$ cat src/rtl/d_fifo_reader_pkg.sv
// ---------------------------------------------------------------------------
// d_fifo_reader_pkg
// Shared definitions for the D0/D1 FIFO reader: FSM state encodings, class
// codes, burst counter width and a saturating increment helper.
// ---------------------------------------------------------------------------
package d_fifo_reader_pkg;

    typedef enum logic [1:0] {
        IDLE   = 2'b00,
        ACTIVE = 2'b01,
        PAUSED = 2'b10
    } state_e;

    localparam logic CLASS_D0 = 1'b0;
    localparam logic CLASS_D1 = 1'b1;

    localparam int BURST_W = 4;

    // Increment v by one, holding at max_v once reached.
    function automatic logic [BURST_W-1:0] sat_inc(input logic [BURST_W-1:0] v,
                                                   input logic [BURST_W-1:0] max_v);
        logic [BURST_W-1:0] r;
        if (v >= max_v) begin
            r = max_v;
        end else begin
            r = v + 4'd1;
        end
        return r;
    endfunction

endpackage

$ cat src/rtl/d_fifo_reader_arbiter.sv
// ---------------------------------------------------------------------------
// d_burst_arbiter
// D0-priority arbiter with a burst cap: after MAX_BURST consecutive D0 pops
// while D1 holds data, one D1 pop is forced.
// Ports:
//   clk, rst_n    clock, asynchronous active-low reset
//   init          0 = synchronous clear of the burst counter
//   en            a pop is allowed this cycle
//   empty_d0/d1   FIFO empty flags
//   grant         one-hot grant, bit 0 = D0, bit 1 = D1 (combinational)
// ---------------------------------------------------------------------------
module d_burst_arbiter
    import d_fifo_reader_pkg::*;
#(
    parameter int MAX_BURST = 4
) (
    input  logic       clk,
    input  logic       rst_n,
    input  logic       init,
    input  logic       en,
    input  logic       empty_d0,
    input  logic       empty_d1,
    output logic [1:0] grant
);

    localparam logic [BURST_W-1:0] MAX_B = BURST_W'(MAX_BURST);

    logic [BURST_W-1:0] burst_cnt_q;
    logic [BURST_W-1:0] burst_cnt_d;
    logic [1:0]         grant_s;

    // Grant selection: D1 when D0 is empty or the D0 burst cap is reached.
    always_comb begin
        grant_s = 2'b00;
        if (en) begin
            if (empty_d0) begin
                if (!empty_d1) begin
                    grant_s = 2'b10;
                end else begin
                    grant_s = 2'b00;
                end
            end else if ((burst_cnt_q == MAX_B) && !empty_d1) begin
                grant_s = 2'b10;
            end else begin
                grant_s = 2'b01;
            end
        end else begin
            grant_s = 2'b00;
        end
    end

    // Burst counter next value: only D0 pops made while D1 waits are counted.
    always_comb begin
        burst_cnt_d = burst_cnt_q;
        if (empty_d1) begin
            burst_cnt_d = 4'd0;
        end else if (grant_s[1]) begin
            burst_cnt_d = 4'd0;
        end else if (grant_s[0]) begin
            burst_cnt_d = sat_inc(burst_cnt_q, MAX_B);
        end else begin
            burst_cnt_d = burst_cnt_q;
        end
    end

    // Burst counter register.
    always_ff @(posedge clk or negedge rst_n) begin
        if (!rst_n) begin
            burst_cnt_q <= 4'd0;
        end else if (!init) begin
            burst_cnt_q <= 4'd0;
        end else begin
            burst_cnt_q <= burst_cnt_d;
        end
    end

    assign grant = grant_s;

endmodule

$ cat src/rtl/d_fifo_reader.sv
// ---------------------------------------------------------------------------
// d_fifo_reader
// Consumer of the D0/D1 class FIFOs. Issues combinational pops, tracks
// IDLE/ACTIVE/PAUSED, and realigns the one-cycle-late FIFO data into a
// registered {valid, class, data} stream (pop in N -> output in N+2).
// Build option: define POP_COUNT_EN to build the 8-bit pop counters;
// otherwise pop_cnt_D0/pop_cnt_D1 read 8'd0.
// Ports:
//   clk, reset_L              clock, asynchronous active-low reset
//   init                      0 = synchronous clear, 1 = run
//   empty_D0/D1, error_D0/D1  FIFO status flags
//   data_D0/D1                FIFO data_out (valid the cycle after a pop)
//   pause                     downstream almost-full, blocks new pops
//   rd_enable_D0/D1           pop strobes (combinational)
//   valid_out/class_out/data_out  registered output beat
//   error_out                 sticky FIFO error
//   pop_cnt_D0/D1             pop counters
// ---------------------------------------------------------------------------
module d_fifo_reader
    import d_fifo_reader_pkg::*;
#(
    parameter int data_width = 6,
    parameter int MAX_BURST  = 4
) (
    input  logic                  clk,
    input  logic                  reset_L,
    input  logic                  init,
    input  logic                  empty_D0,
    input  logic                  empty_D1,
    input  logic                  error_D0,
    input  logic                  error_D1,
    input  logic [data_width-1:0] data_D0,
    input  logic [data_width-1:0] data_D1,
    input  logic                  pause,
    output logic                  rd_enable_D0,
    output logic                  rd_enable_D1,
    output logic                  valid_out,
    output logic                  class_out,
    output logic [data_width-1:0] data_out,
    output logic                  error_out,
    output logic [7:0]            pop_cnt_D0,
    output logic [7:0]            pop_cnt_D1
);

    state_e                state_q;
    state_e                state_d;
    logic                  any_s;
    logic                  pop_en_s;
    logic [1:0]            grant_s;

    logic                  tag_valid_q;
    logic                  tag_valid_d;
    logic                  tag_class_q;
    logic                  tag_class_d;
    logic                  valid_out_q;
    logic                  valid_out_d;
    logic                  class_out_q;
    logic                  class_out_d;
    logic [data_width-1:0] data_out_q;
    logic [data_width-1:0] data_out_d;
    logic                  error_q;
    logic                  error_d;

    assign any_s = !empty_D0 || !empty_D1;

    // Next-state logic for the pop FSM.
    always_comb begin
        state_d = state_q;
        case (state_q)
            IDLE: begin
                if (any_s && !pause) begin
                    state_d = ACTIVE;
                end else begin
                    state_d = IDLE;
                end
            end
            ACTIVE: begin
                if (pause) begin
                    state_d = PAUSED;
                end else if (!any_s) begin
                    state_d = IDLE;
                end else begin
                    state_d = ACTIVE;
                end
            end
            PAUSED: begin
                if (!pause && any_s) begin
                    state_d = ACTIVE;
                end else begin
                    state_d = IDLE;
                end
            end
            default: begin
                state_d = IDLE;
            end
        endcase
    end

    // A pop happens whenever the FSM is (or is about to be) ACTIVE; this covers
    // both steady streaming and the same-cycle IDLE/PAUSED -> ACTIVE restart.
    // Reset and init mask it so no word is consumed while clearing.
    assign pop_en_s = reset_L && init && (state_d == ACTIVE);

    d_burst_arbiter #(
        .MAX_BURST (MAX_BURST)
    ) u_arb (
        .clk      (clk),
        .rst_n    (reset_L),
        .init     (init),
        .en       (pop_en_s),
        .empty_d0 (empty_D0),
        .empty_d1 (empty_D1),
        .grant    (grant_s)
    );

    assign rd_enable_D0 = grant_s[0];
    assign rd_enable_D1 = grant_s[1];

    // Tag pipe and output stage: the tag captured at the pop selects which
    // FIFO data_out to register one cycle later.
    always_comb begin
        tag_valid_d = grant_s[0] || grant_s[1];
        tag_class_d = grant_s[1] ? CLASS_D1 : CLASS_D0;
        valid_out_d = tag_valid_q;
        if (tag_valid_q) begin
            class_out_d = tag_class_q;
            data_out_d  = (tag_class_q == CLASS_D1) ? data_D1 : data_D0;
        end else begin
            class_out_d = CLASS_D0;
            data_out_d  = '0;
        end
        error_d = error_q || error_D0 || error_D1;
    end

    // FSM state register.
    always_ff @(posedge clk or negedge reset_L) begin
        if (!reset_L) begin
            state_q <= IDLE;
        end else if (!init) begin
            state_q <= IDLE;
        end else begin
            state_q <= state_d;
        end
    end

    // Tag pipe, output beat and sticky error registers.
    always_ff @(posedge clk or negedge reset_L) begin
        if (!reset_L) begin
            tag_valid_q <= 1'b0;
            tag_class_q <= 1'b0;
            valid_out_q <= 1'b0;
            class_out_q <= 1'b0;
            data_out_q  <= '0;
            error_q     <= 1'b0;
        end else if (!init) begin
            tag_valid_q <= 1'b0;
            tag_class_q <= 1'b0;
            valid_out_q <= 1'b0;
            class_out_q <= 1'b0;
            data_out_q  <= '0;
            error_q     <= 1'b0;
        end else begin
            tag_valid_q <= tag_valid_d;
            tag_class_q <= tag_class_d;
            valid_out_q <= valid_out_d;
            class_out_q <= class_out_d;
            data_out_q  <= data_out_d;
            error_q     <= error_d;
        end
    end

    assign valid_out = valid_out_q;
    assign class_out = class_out_q;
    assign data_out  = data_out_q;
    assign error_out = error_q;

`ifdef POP_COUNT_EN
    logic [7:0] pop_cnt_d0_q;
    logic [7:0] pop_cnt_d0_d;
    logic [7:0] pop_cnt_d1_q;
    logic [7:0] pop_cnt_d1_d;

    // Pop counters wrap naturally at 8 bits.
    always_comb begin
        if (grant_s[0]) begin
            pop_cnt_d0_d = pop_cnt_d0_q + 8'd1;
        end else begin
            pop_cnt_d0_d = pop_cnt_d0_q;
        end
        if (grant_s[1]) begin
            pop_cnt_d1_d = pop_cnt_d1_q + 8'd1;
        end else begin
            pop_cnt_d1_d = pop_cnt_d1_q;
        end
    end

    // Pop counter registers.
    always_ff @(posedge clk or negedge reset_L) begin
        if (!reset_L) begin
            pop_cnt_d0_q <= 8'd0;
            pop_cnt_d1_q <= 8'd0;
        end else if (!init) begin
            pop_cnt_d0_q <= 8'd0;
            pop_cnt_d1_q <= 8'd0;
        end else begin
            pop_cnt_d0_q <= pop_cnt_d0_d;
            pop_cnt_d1_q <= pop_cnt_d1_d;
        end
    end

    assign pop_cnt_D0 = pop_cnt_d0_q;
    assign pop_cnt_D1 = pop_cnt_d1_q;
`else
    assign pop_cnt_D0 = 8'd0;
    assign pop_cnt_D1 = 8'd0;
`endif

endmodule
$ cat config.mk
export PLATFORM = ihp-sg13g2
export DESIGN_NAME = d_fifo_reader
export DESIGN_NICKNAME = d
export VERILOG_FILES = /design/src/rtl/d_fifo_reader_pkg.sv /design/src/rtl/d_fifo_reader_arbiter.sv /design/src/rtl/d_fifo_reader.sv
export SDC_FILE = /design/constraint.sdc
export NUM_CORES = 1
export LEC_CHECK = 0
export BUFFER_PORTS_ARGS = -buffer_cell sg13g2_buf_1
export CAP_MARGIN = 20
export CORE_UTILIZATION = 30
export DETAILED_ROUTE_END_ITERATION = 7
export GPL_ROUTABILITY_DRIVEN = 0
export GPL_TIMING_DRIVEN = 0
export PLACE_DENSITY = 0.68
export SLEW_MARGIN = 40
export SYNTH_ARGS = -nofsm -noshare
export SYNTH_HDL_FRONTEND = slang
export SYNTH_SLANG_ARGS = --single-unit
$ cat constraint.sdc
create_clock -name clk -period 0.9 [get_ports clk]
set_input_delay 0.09 -clock clk [delete_from_list [all_inputs] [get_ports clk]]
set_output_delay 0.09 -clock clk [all_outputs]
set_load 0.03 [all_outputs]
==> flow_summary.ini, run 1 <==
[floorplanning]
initial_core_util = 0.3159
core_um2 = 4257
dieHeight_um = 101.9
rows = 17
ios = 47
tap_cells = 0
die_x_um = 101.9
fp.dieArea_um2 = 10390

[yosys]
synth_area_um2 = 1344
yosysMostFrequentCell = buf_1
ys_ff_latch = 16
synth_cell_types = 20
synthTopCellsByArea = dfrbpq_1 (58%), buf_1 (9.2%), a21oi_1 (6.1%)
netlist_top_cells_count = buf_1 (17), dfrbpq_1 (16), nand2_1 (11), a21oi_1 (9), nand2b_1 (7)
netlist.area_leader.share = 0.5830
yosysTopAreaCell = dfrbpq_1
synth_top_flop_cell = dfrbpq_1
synth_cells = 82
avgSynthCellArea_um2 = 16.40
ys_seq_area_frac = 0.5830
ys_warn_count = 1

[hold_path]
hold_path_class = in2reg

[cells_and_area]
final_area_um2 = 1889
area_growth_pct = 40.49
stdcell_count = 147
fin_nets = 169
n_antenna_cell = 0
drive_gt1_frac = 0.1497

[placed_design]
portBuffers = 30
placed_area_um2 = 1696
hpwl_mm = 2.454
placedCellCount = 130
dp_slack_ns = -0.2581

[grt]
grt_overflow = 0
grt_max_degree = 9
grt_antenna_before_repair = 0
grt_use_total = 0.04308
first_global_vias = 724
grt_pass1_wl_mm = 4.845

[timing]
tightest_slew_ns = 0.2189
worst_hold_slack_ns = 0.08264
slew_viol_final = 0
relSlewSlack = 0.9127
min_period_ns = 0.9292
finalSetupViolCount = 1
finClkSkew_ns = 0.003466
finalCritPeriodShare = 1.032
rsz0062_at_grt = yes
finalHoldViolations = 0
setup_slack_ns = -0.02915
fmax_ghz = 1.076
drv_fanout = 0
tns_ns = -0.02915

[worst_setup_path]
path_buf_inv = 3
setup.worst_path.start_class = register
cp.arrival_ns = 0.84
slowest_stage = dfrbpq_2
cp.required_ns = 0.81
cp_slowest_stage_delay_ns = 0.19
path_max_fanout = 3
path_cells = nand2_2, nand4_1, buf_2, inv_4, and2_1, buf_8
cp_top_family = buffers and inverters
end_kind = primary output
path_class = reg2out

[clock_tree]
cts_tree = done
cts.clk_slew.worst_paths_ns = 0.05
clk_latency_ns = 0.18
htreeDepth = 2
postCtsHoldBufs = 0
root_buffer = buf_2
cts_sinks = 16
cts_max_path_buffers = 2
cts-buffers-inserted = 5

[status]
violations = negative setup slack
status = finished with violations

[routing]
post_drt_wl_per_cell_um = 20.59
wl_metal2_mm = 1.409
vias = 648
drt-vias-per-instance = 4.408
wl_metal4_um = 5
wl_metal3_mm = 1.613
wirelength_mm = 3.027
drc = 0
antenna_left = 0
first_pass_iters = 4
dr.first_iter.drc_count = 35

[flow_run]
cap_viol_max_count = 0

[power_and_ir_drop]
ir_worst_vdd_uv = 10550
p_leak_nw = 152.6
p_per_area_nw_per_um2 = 728.3
## routing by layer
| layer | part of all wire | GRT usage |
|---|---|---|
| Metal5 | 0 | 0 |
| Metal4 | 0.0017 | 0 |
| Metal3 | 0.53 | 0.07914 |
| Metal2 | 0.47 | 0.09477 |
## power by group
| part | internal (mW) | switching [mW] |
|---|---|---|
| clock network | 0.110 | 0.144 |
| registers | 0.975 | 0.00391 |
| logic | 0.0482 | 0.0955 |
## cell type report
cell class	instances	area, um^2
Buffer	17	123.4
Clock buffer	5	45.36
Fill cell	275	2368
Inverter	3	21.77
Multi-Input combinational cell	45	424.6
Sequential cell	16	789.3
Tie cell	16	116.1
Timing Repair Buffer	45	368.3
## final timing paths
path                                 start                    to  slack (ns)  cells after the start
worst max-delay path            state_q[1]          rd_enable_D0       -0.03                      6
worst min-delay path            data_D1[5]           data_out[5]        0.08                      3
worst max register to register  state_q[1]            state_q[0]        0.02                      9
worst min register to register  state_q[0]            state_q[1]        0.30                      1
max in group asynchronous          reset_L  u_arb.burst_cnt_q[0]        0.51                      2
min in group asynchronous          reset_L             valid_out        0.11                      1
## what timing repair did
item | CTS | global route
setup buffers | 12 | 1
endpoints found under the setup margin | 4 | 6
pin swaps | 3 | 2
gates resized for setup | 11 | 5
## sequential cells by signal (all words and copies together), names as in the netlist
signal,cells
class_out,1
data_out,6
valid_out,1
state_q,2
tag_class_q,1
error_out,1
u_arb.burst_cnt_q,3
tag_valid_q,1
## tightest hold or removal path: cells and delay by family
family	cells	cell delay, ns
AO/OA/AOI/OAI	1	0.05
buffers and inverters	1	0.05
AND/OR/NAND/NOR	1	0.03
## cell families (layout without fill, tap and decap cells)
logic type | after synthesis | count (layout) | share of synthesized area
simple gates | 34 | 34 | 0.2281
flops | 16 | 16 | 0.5830
other cells | 1 | 16 | 0.005398
compound gates | 11 | 11 | 0.07827
buf+inv | 20 | 70 | 0.1053
## per-stage QoR
stage / power, mW / utilization
after global placement: 1.114 / 0.3934
after CTS: 1.373 / 0.4408
after floorplan: 1.076 / -
final: 1.376 / 0.4437
after detailed placement: 1.119 / 0.3986
after global routing: 1.432 / 0.4437
## cells in the final DEF (no fill, tap or decap)
| cell | instances |
|---|---|
| buf_1 | 55 |
| tielo | 16 |
| dfrbpq_1 | 13 |
| nand2_1 | 10 |
| buf_2 | 10 |
| a21oi_1 | 8 |
| nand2b_1 | 7 |
| and2_1 | 3 |
| nor3_1 | 3 |
| dfrbpq_2 | 3 |
| inv_1 | 2 |
| nor2b_1 | 2 |
| a21oi_2 | 2 |
| buf_8 | 2 |
| nand2_2 | 1 |
| nor2b_2 | 1 |
| and3_1 | 1 |
| nand4_1 | 1 |
| inv_4 | 1 |
| nor2_1 | 1 |
| nor2_2 | 1 |
| and4_1 | 1 |
| nor3_2 | 1 |
| nand3_1 | 1 |
| o21ai_1 | 1 |
No activity file was read; power rests on OpenSTA's default activity.
==> inputs of run 2 (changes only) <==
--- a/config.mk
+++ b/config.mk
@@ -7,6 +7,7 @@
 export LEC_CHECK = 0
 export BUFFER_PORTS_ARGS = -buffer_cell sg13g2_buf_1
 export CAP_MARGIN = 20
+export CORE_MARGIN = 20
 export CORE_UTILIZATION = 30
 export DETAILED_ROUTE_END_ITERATION = 7
 export GPL_ROUTABILITY_DRIVEN = 0
==> constraint.sdc (replaced) <==
create_clock -name clk -period 1.14 [get_ports clk]
set_input_delay 0.114 -clock clk [delete_from_list [all_inputs] [get_ports clk]]
set_output_delay 0.114 -clock clk [all_outputs]
set_load 0.03 [all_outputs]
==> run 2 against run 1 <==
The flow now finishes without violations. Largest cell class unchanged. Highest routed layer unchanged. Combinational power is 22% lower. Sequential power is 21% lower. Largest power group unchanged. Sequential cell count stayed put.
==> flow_summary.ini, run 2 (synthesized netlist as in run 1, its figures left out) <==
[placed_design]
hpwl_mm = 2.570
placed_area_um2 = 1693
placedCellCount = 130
portBuffers = 30

[timing]
worst_hold_slack_ns = 0.1063
finClkSkew_ns = 0.002701
finalHoldViolations = 0
rsz0062_at_grt = no
slew_viol_final = 0
finalCritPeriodShare = 0.8950
min_period_ns = 1.020
relSlewSlack = 0.9280
tightest_slew_ns = 0.1804
fmax_ghz = 0.9801
finalSetupViolCount = 0
drv_fanout = 0

[floorplanning]
initial_core_util = 0.3136
rows = 17
dieHeight_um = 106.9
tap_cells = 0
die_x_um = 106.9
fp.dieArea_um2 = 11440
core_um2 = 4287
ios = 47

[routing]
first_pass_iters = 3
drc = 0
drt-vias-per-instance = 4.384
dr.first_iter.drc_count = 30
post_drt_wl_per_cell_um = 21.86
antenna_left = 0
wirelength_mm = 3.017
vias = 605

[cells_and_area]
n_antenna_cell = 0
final_cell_mix = buf_1 (47), tielo (16), dfrbpq_1 (16)
drive_gt1_frac = 0.1159
fin_nets = 160
area_growth_pct = 33.87
largest_reg_flops = 6
stdcell_count = 138
final_area_um2 = 1800
final_common_cell = buf_1

[clock_tree]
htreeDepth = 2
root_buffer = buf_2
clk_latency_ns = 0.18
cts_tree = done
postCtsHoldBufs = 0
cts-buffers-inserted = 5
cts_max_path_buffers = 2
cts_sinks = 16
cts.clk_slew.worst_paths_ns = 0.05

[grt]
grt_overflow = 0
first_global_vias = 666
grt_max_degree = 9
grt_antenna_before_repair = 0
grt_use_total = 0.04001
grt_pass1_wl_mm = 4.708

[worst_setup_path]
setup.worst_path.start_class = register
cp.arrival_ns = 0.91
path_max_fanout = 5
startpoint = state_q[1]
reg2reg_slack_ns = 0.30
r2r_end = u_arb.burst_cnt_q[1]
r2r_start = state_q[1]
endpoint = rd_enable_D0
ff2ff_path_depth = 6
path_class = reg2out
end_kind = primary output
cp.required_ns = 1.03

[power_and_ir_drop]
p_per_area_nw_per_um2 = 602.4
ir_worst_vdd_uv = 724.6
p_leak_nw = 159.4
power.total_mw = 1.084

[hold_path]
hold_path_class = in2reg
min_path_cells = 3

[flow_run]
cap_viol_max_count = 0

[status]
status = finished, final reports clean
run 2: cell count changes in the layout (fill, tap and decap cells not counted), sizes merged:
cell	previous run	this run
buf	67	58
run 2: area by class of cell:
cell class | count | area, um^2
sequential | 16 | 783.8
fill | 285 | 2488
timing repair buffer | 36 | 297.6
multi-input combinational | 45 | 415.5
clock buffer | 5 | 45.36
buffer | 17 | 123.4
tie | 16 | 116.1
inverter | 3 | 18.14
run 2: per-layer routing:
layer / GRT usage / wire, um / vias to the layer above
Metal1: - / - / 359
Metal2: 0.09934 / 1492 / 244
Metal3: 0.06499 / 1520 / 2
Metal4: 0 / 4 / 0
Metal5: 0 / 0 / -
run 2: repair_timing:
action                                  CTS  global route
gates cloned                              0             0
endpoints found under the setup margin    6             2
resized for setup                         5             5
pin swaps                                 1             0
setup buffers                             3             0
run 2: worst max-delay path: stages, from the launching register on:
cell and delay, ns:
dfrbpq_1 0.19, nand2_1 0.05, nand4_1 0.11, buf_2 0.12, inv_2 0.06, and2_1 0.09
buf_2 0.11
run 2: how the worst min path moves through the flow:
stage | from | to | slack (ns)
finish | data_D1[4] | data_out[4] | 0.11
floorplan | init | error_out | 0.20
global route | data_D1[1] | data_out[1] | 0.09
detailed placement | state_q[0] | state_q[1] | 0.28
global placement | state_q[0] | state_q[1] | 0.27
CTS | data_D1[5] | data_out[5] | 0.1
run 2: metrics by stage:
step                      utilization  setup WS [ns]  TNS, ns
after floorplan                     -         0.1892        0
after global routing           0.4198        0.03260        0
after global placement         0.3898        -0.1921  -0.6305
after detailed placement       0.3948        -0.3443   -1.746
after CTS                      0.4147      0.0004735        0
final                          0.4198         0.1196        0
run 2: report_power, final:
part | switching [mW] | internal, mW | total (mW)
Combinational | 0.0746 | 0.0389 | 0.113
Clock | 0.113 | 0.0864 | 0.200
Sequential | 0.00254 | 0.769 | 0.771
==> inputs of run 3 (changes only) <==
--- a/config.mk
+++ b/config.mk
@@ -9,6 +9,7 @@
 export CAP_MARGIN = 20
 export CORE_MARGIN = 20
 export CORE_UTILIZATION = 30
+export CTS_BUF_LIST = sg13g2_buf_8
 export DETAILED_ROUTE_END_ITERATION = 7
 export GPL_ROUTABILITY_DRIVEN = 0
 export GPL_TIMING_DRIVEN = 0
==> run 3 against run 2 <==
Clock power rose by 130%. Wire length about the same. Critical path type is now in2out. Sequential cell count unchanged. Combinational power barely moved. Highest routed layer unchanged. Core utilization up 1.7 points. Power increased by 25%. Design area grew 4.0%. Clock-buffer cell count unchanged. Final cell count unchanged.
==> flow_summary.ini, run 3 (synthesized netlist as in run 1, its figures left out) <==
[timing]
min_period_ns = 1.009
rsz0062_at_grt = no
finalCritPeriodShare = 0.8849
drv_fanout = 0
finalSetupViolCount = 0
tightest_slew_ns = 0.1903
slew_viol_final = 0
finClkSkew_ns = 0.0003900
relSlewSlack = 0.9241
setup_slack_ns = 0.1312
tns_ns = 0
finalHoldViolations = 0
fmax_ghz = 0.9913
worst_hold_slack_ns = 0.1558

[cells_and_area]
largest_reg_flops = 6
multi_input_area_um2 = 415.5
drive_gt1_frac = 0.1159
final_area_um2 = 1872
area_growth_pct = 39.27
num-fill-cells = 276
n_antenna_cell = 0
final_cell_mix = buf_1 (47), tielo (16), dfrbpq_1 (16)
fin_nets = 160
stdcell_count = 138
finish.utilization = 0.4367
regArea_um2 = 783.8
final_common_cell = buf_1

[routing]
first_pass_iters = 3
antenna_left = 0
dr.first_iter.drc_count = 26
vias = 612
drc = 0
wirelength_mm = 3.019
post_drt_wl_per_cell_um = 21.88
drt-vias-per-instance = 4.435

[floorplanning]
fp.dieArea_um2 = 11440
rows = 17
initial_core_util = 0.3136
ios = 47
dieHeight_um = 106.9
core_um2 = 4287
die_x_um = 106.9
tap_cells = 0

[clock_tree]
cts_tree = done
cts.clk_slew.worst_paths_ns = 0.02
clk_latency_ns = 0.13
cts-buffers-inserted = 5
postCtsHoldBufs = 0
htreeDepth = 2
cts_sinks = 16
root_buffer = buf_8
cts_max_path_buffers = 2

[hold_path]
hold_path_class = in2reg

[grt]
grt_pass1_wl_mm = 4.665
grt_antenna_before_repair = 0
first_global_vias = 666
grt_max_degree = 9
grt_use_total = 0.03954
grt_overflow = 0

[worst_setup_path]
end_kind = primary output
path_class = in2out
setup.worst_path.start_class = input port
cp_top_family = buffers and inverters
path_cells = buf_2, buf_8, buf_4, nand4_1, buf_2, inv_2, and2_1, buf_2
worst_path_most_repeated_cell = buf_2
cp.arrival_ns = 0.89
cp_slowest_stage_delay_ns = 0.12
path_max_fanout = 8
slowest_stage = buf_4
path_buf_inv = 6
cp.required_ns = 1.03

[power_and_ir_drop]
ir_worst_vdd_uv = 3205
power.total_mw = 1.352
p_per_area_nw_per_um2 = 722.2
p_leak_nw = 158.4

[placed_design]
hpwl_mm = 2.570
portBuffers = 30
placed_area_um2 = 1693
placedCellCount = 130
dp_slack_ns = -0.3443

[flow_run]
cap_viol_max_count = 0

[status]
status = finished, final reports clean
[run 3: where the power goes]
part | internal (mW) | switching [mW]
Sequential | 0.773 | 0.00242
Clock | 0.322 | 0.141
Combinational | 0.0389 | 0.0748
[run 3: layout make-up]
cell class	count	share of cell area
sequential	16	0.4186
multi-input combinational	45	0.2219
timing repair buffer	36	0.1589
buffer	17	0.06589
clock buffer	5	0.06298
tie	16	0.06202
inverter	3	0.009690
[run 3: final timing paths]
| check | start | to | slack, ns | depth (start not counted) |
|---|---|---|---|---|
| setup / recovery | reset_L | rd_enable_D0 | 0.13 | 8 |
| hold / removal | data_D1[4] | data_out[4] | 0.16 | 3 |
| setup reg to reg | state_q[1] | u_arb.burst_cnt_q[1] | 0.31 | 6 |
| hold reg to reg | state_q[0] | state_q[1] | 0.28 | 1 |
| max in group asynchronous | reset_L | u_arb.burst_cnt_q[0] | 0.73 | 3 |
| min in group asynchronous | reset_L | valid_out | 0.17 | 1 |
[run 3: worst register-to-register path, stage by stage, from the launching register on]
cell	delay, ns
dfrbpq_1	0.17
nand2_1	0.05
nand4_1	0.11
buf_2	0.12
buf_1	0.08
o21ai_1	0.10
a21oi_1	0.08
[run 3: metal layers]
layer,routed length [um],global-route usage,up-vias
Metal2,1487,0.09716,251
Metal3,1528,0.06499,2
Metal4,4,0,0
Metal1,-,-,359
Metal5,0,0,-
[run 3: timing repair]
| item | in CTS | in global routing |
|---|---|---|
| pin swaps | 1 | 0 |
| setup buffers | 3 | 0 |
| setup endpoints to repair | 6 | 2 |
| resized for setup | 5 | 5 |
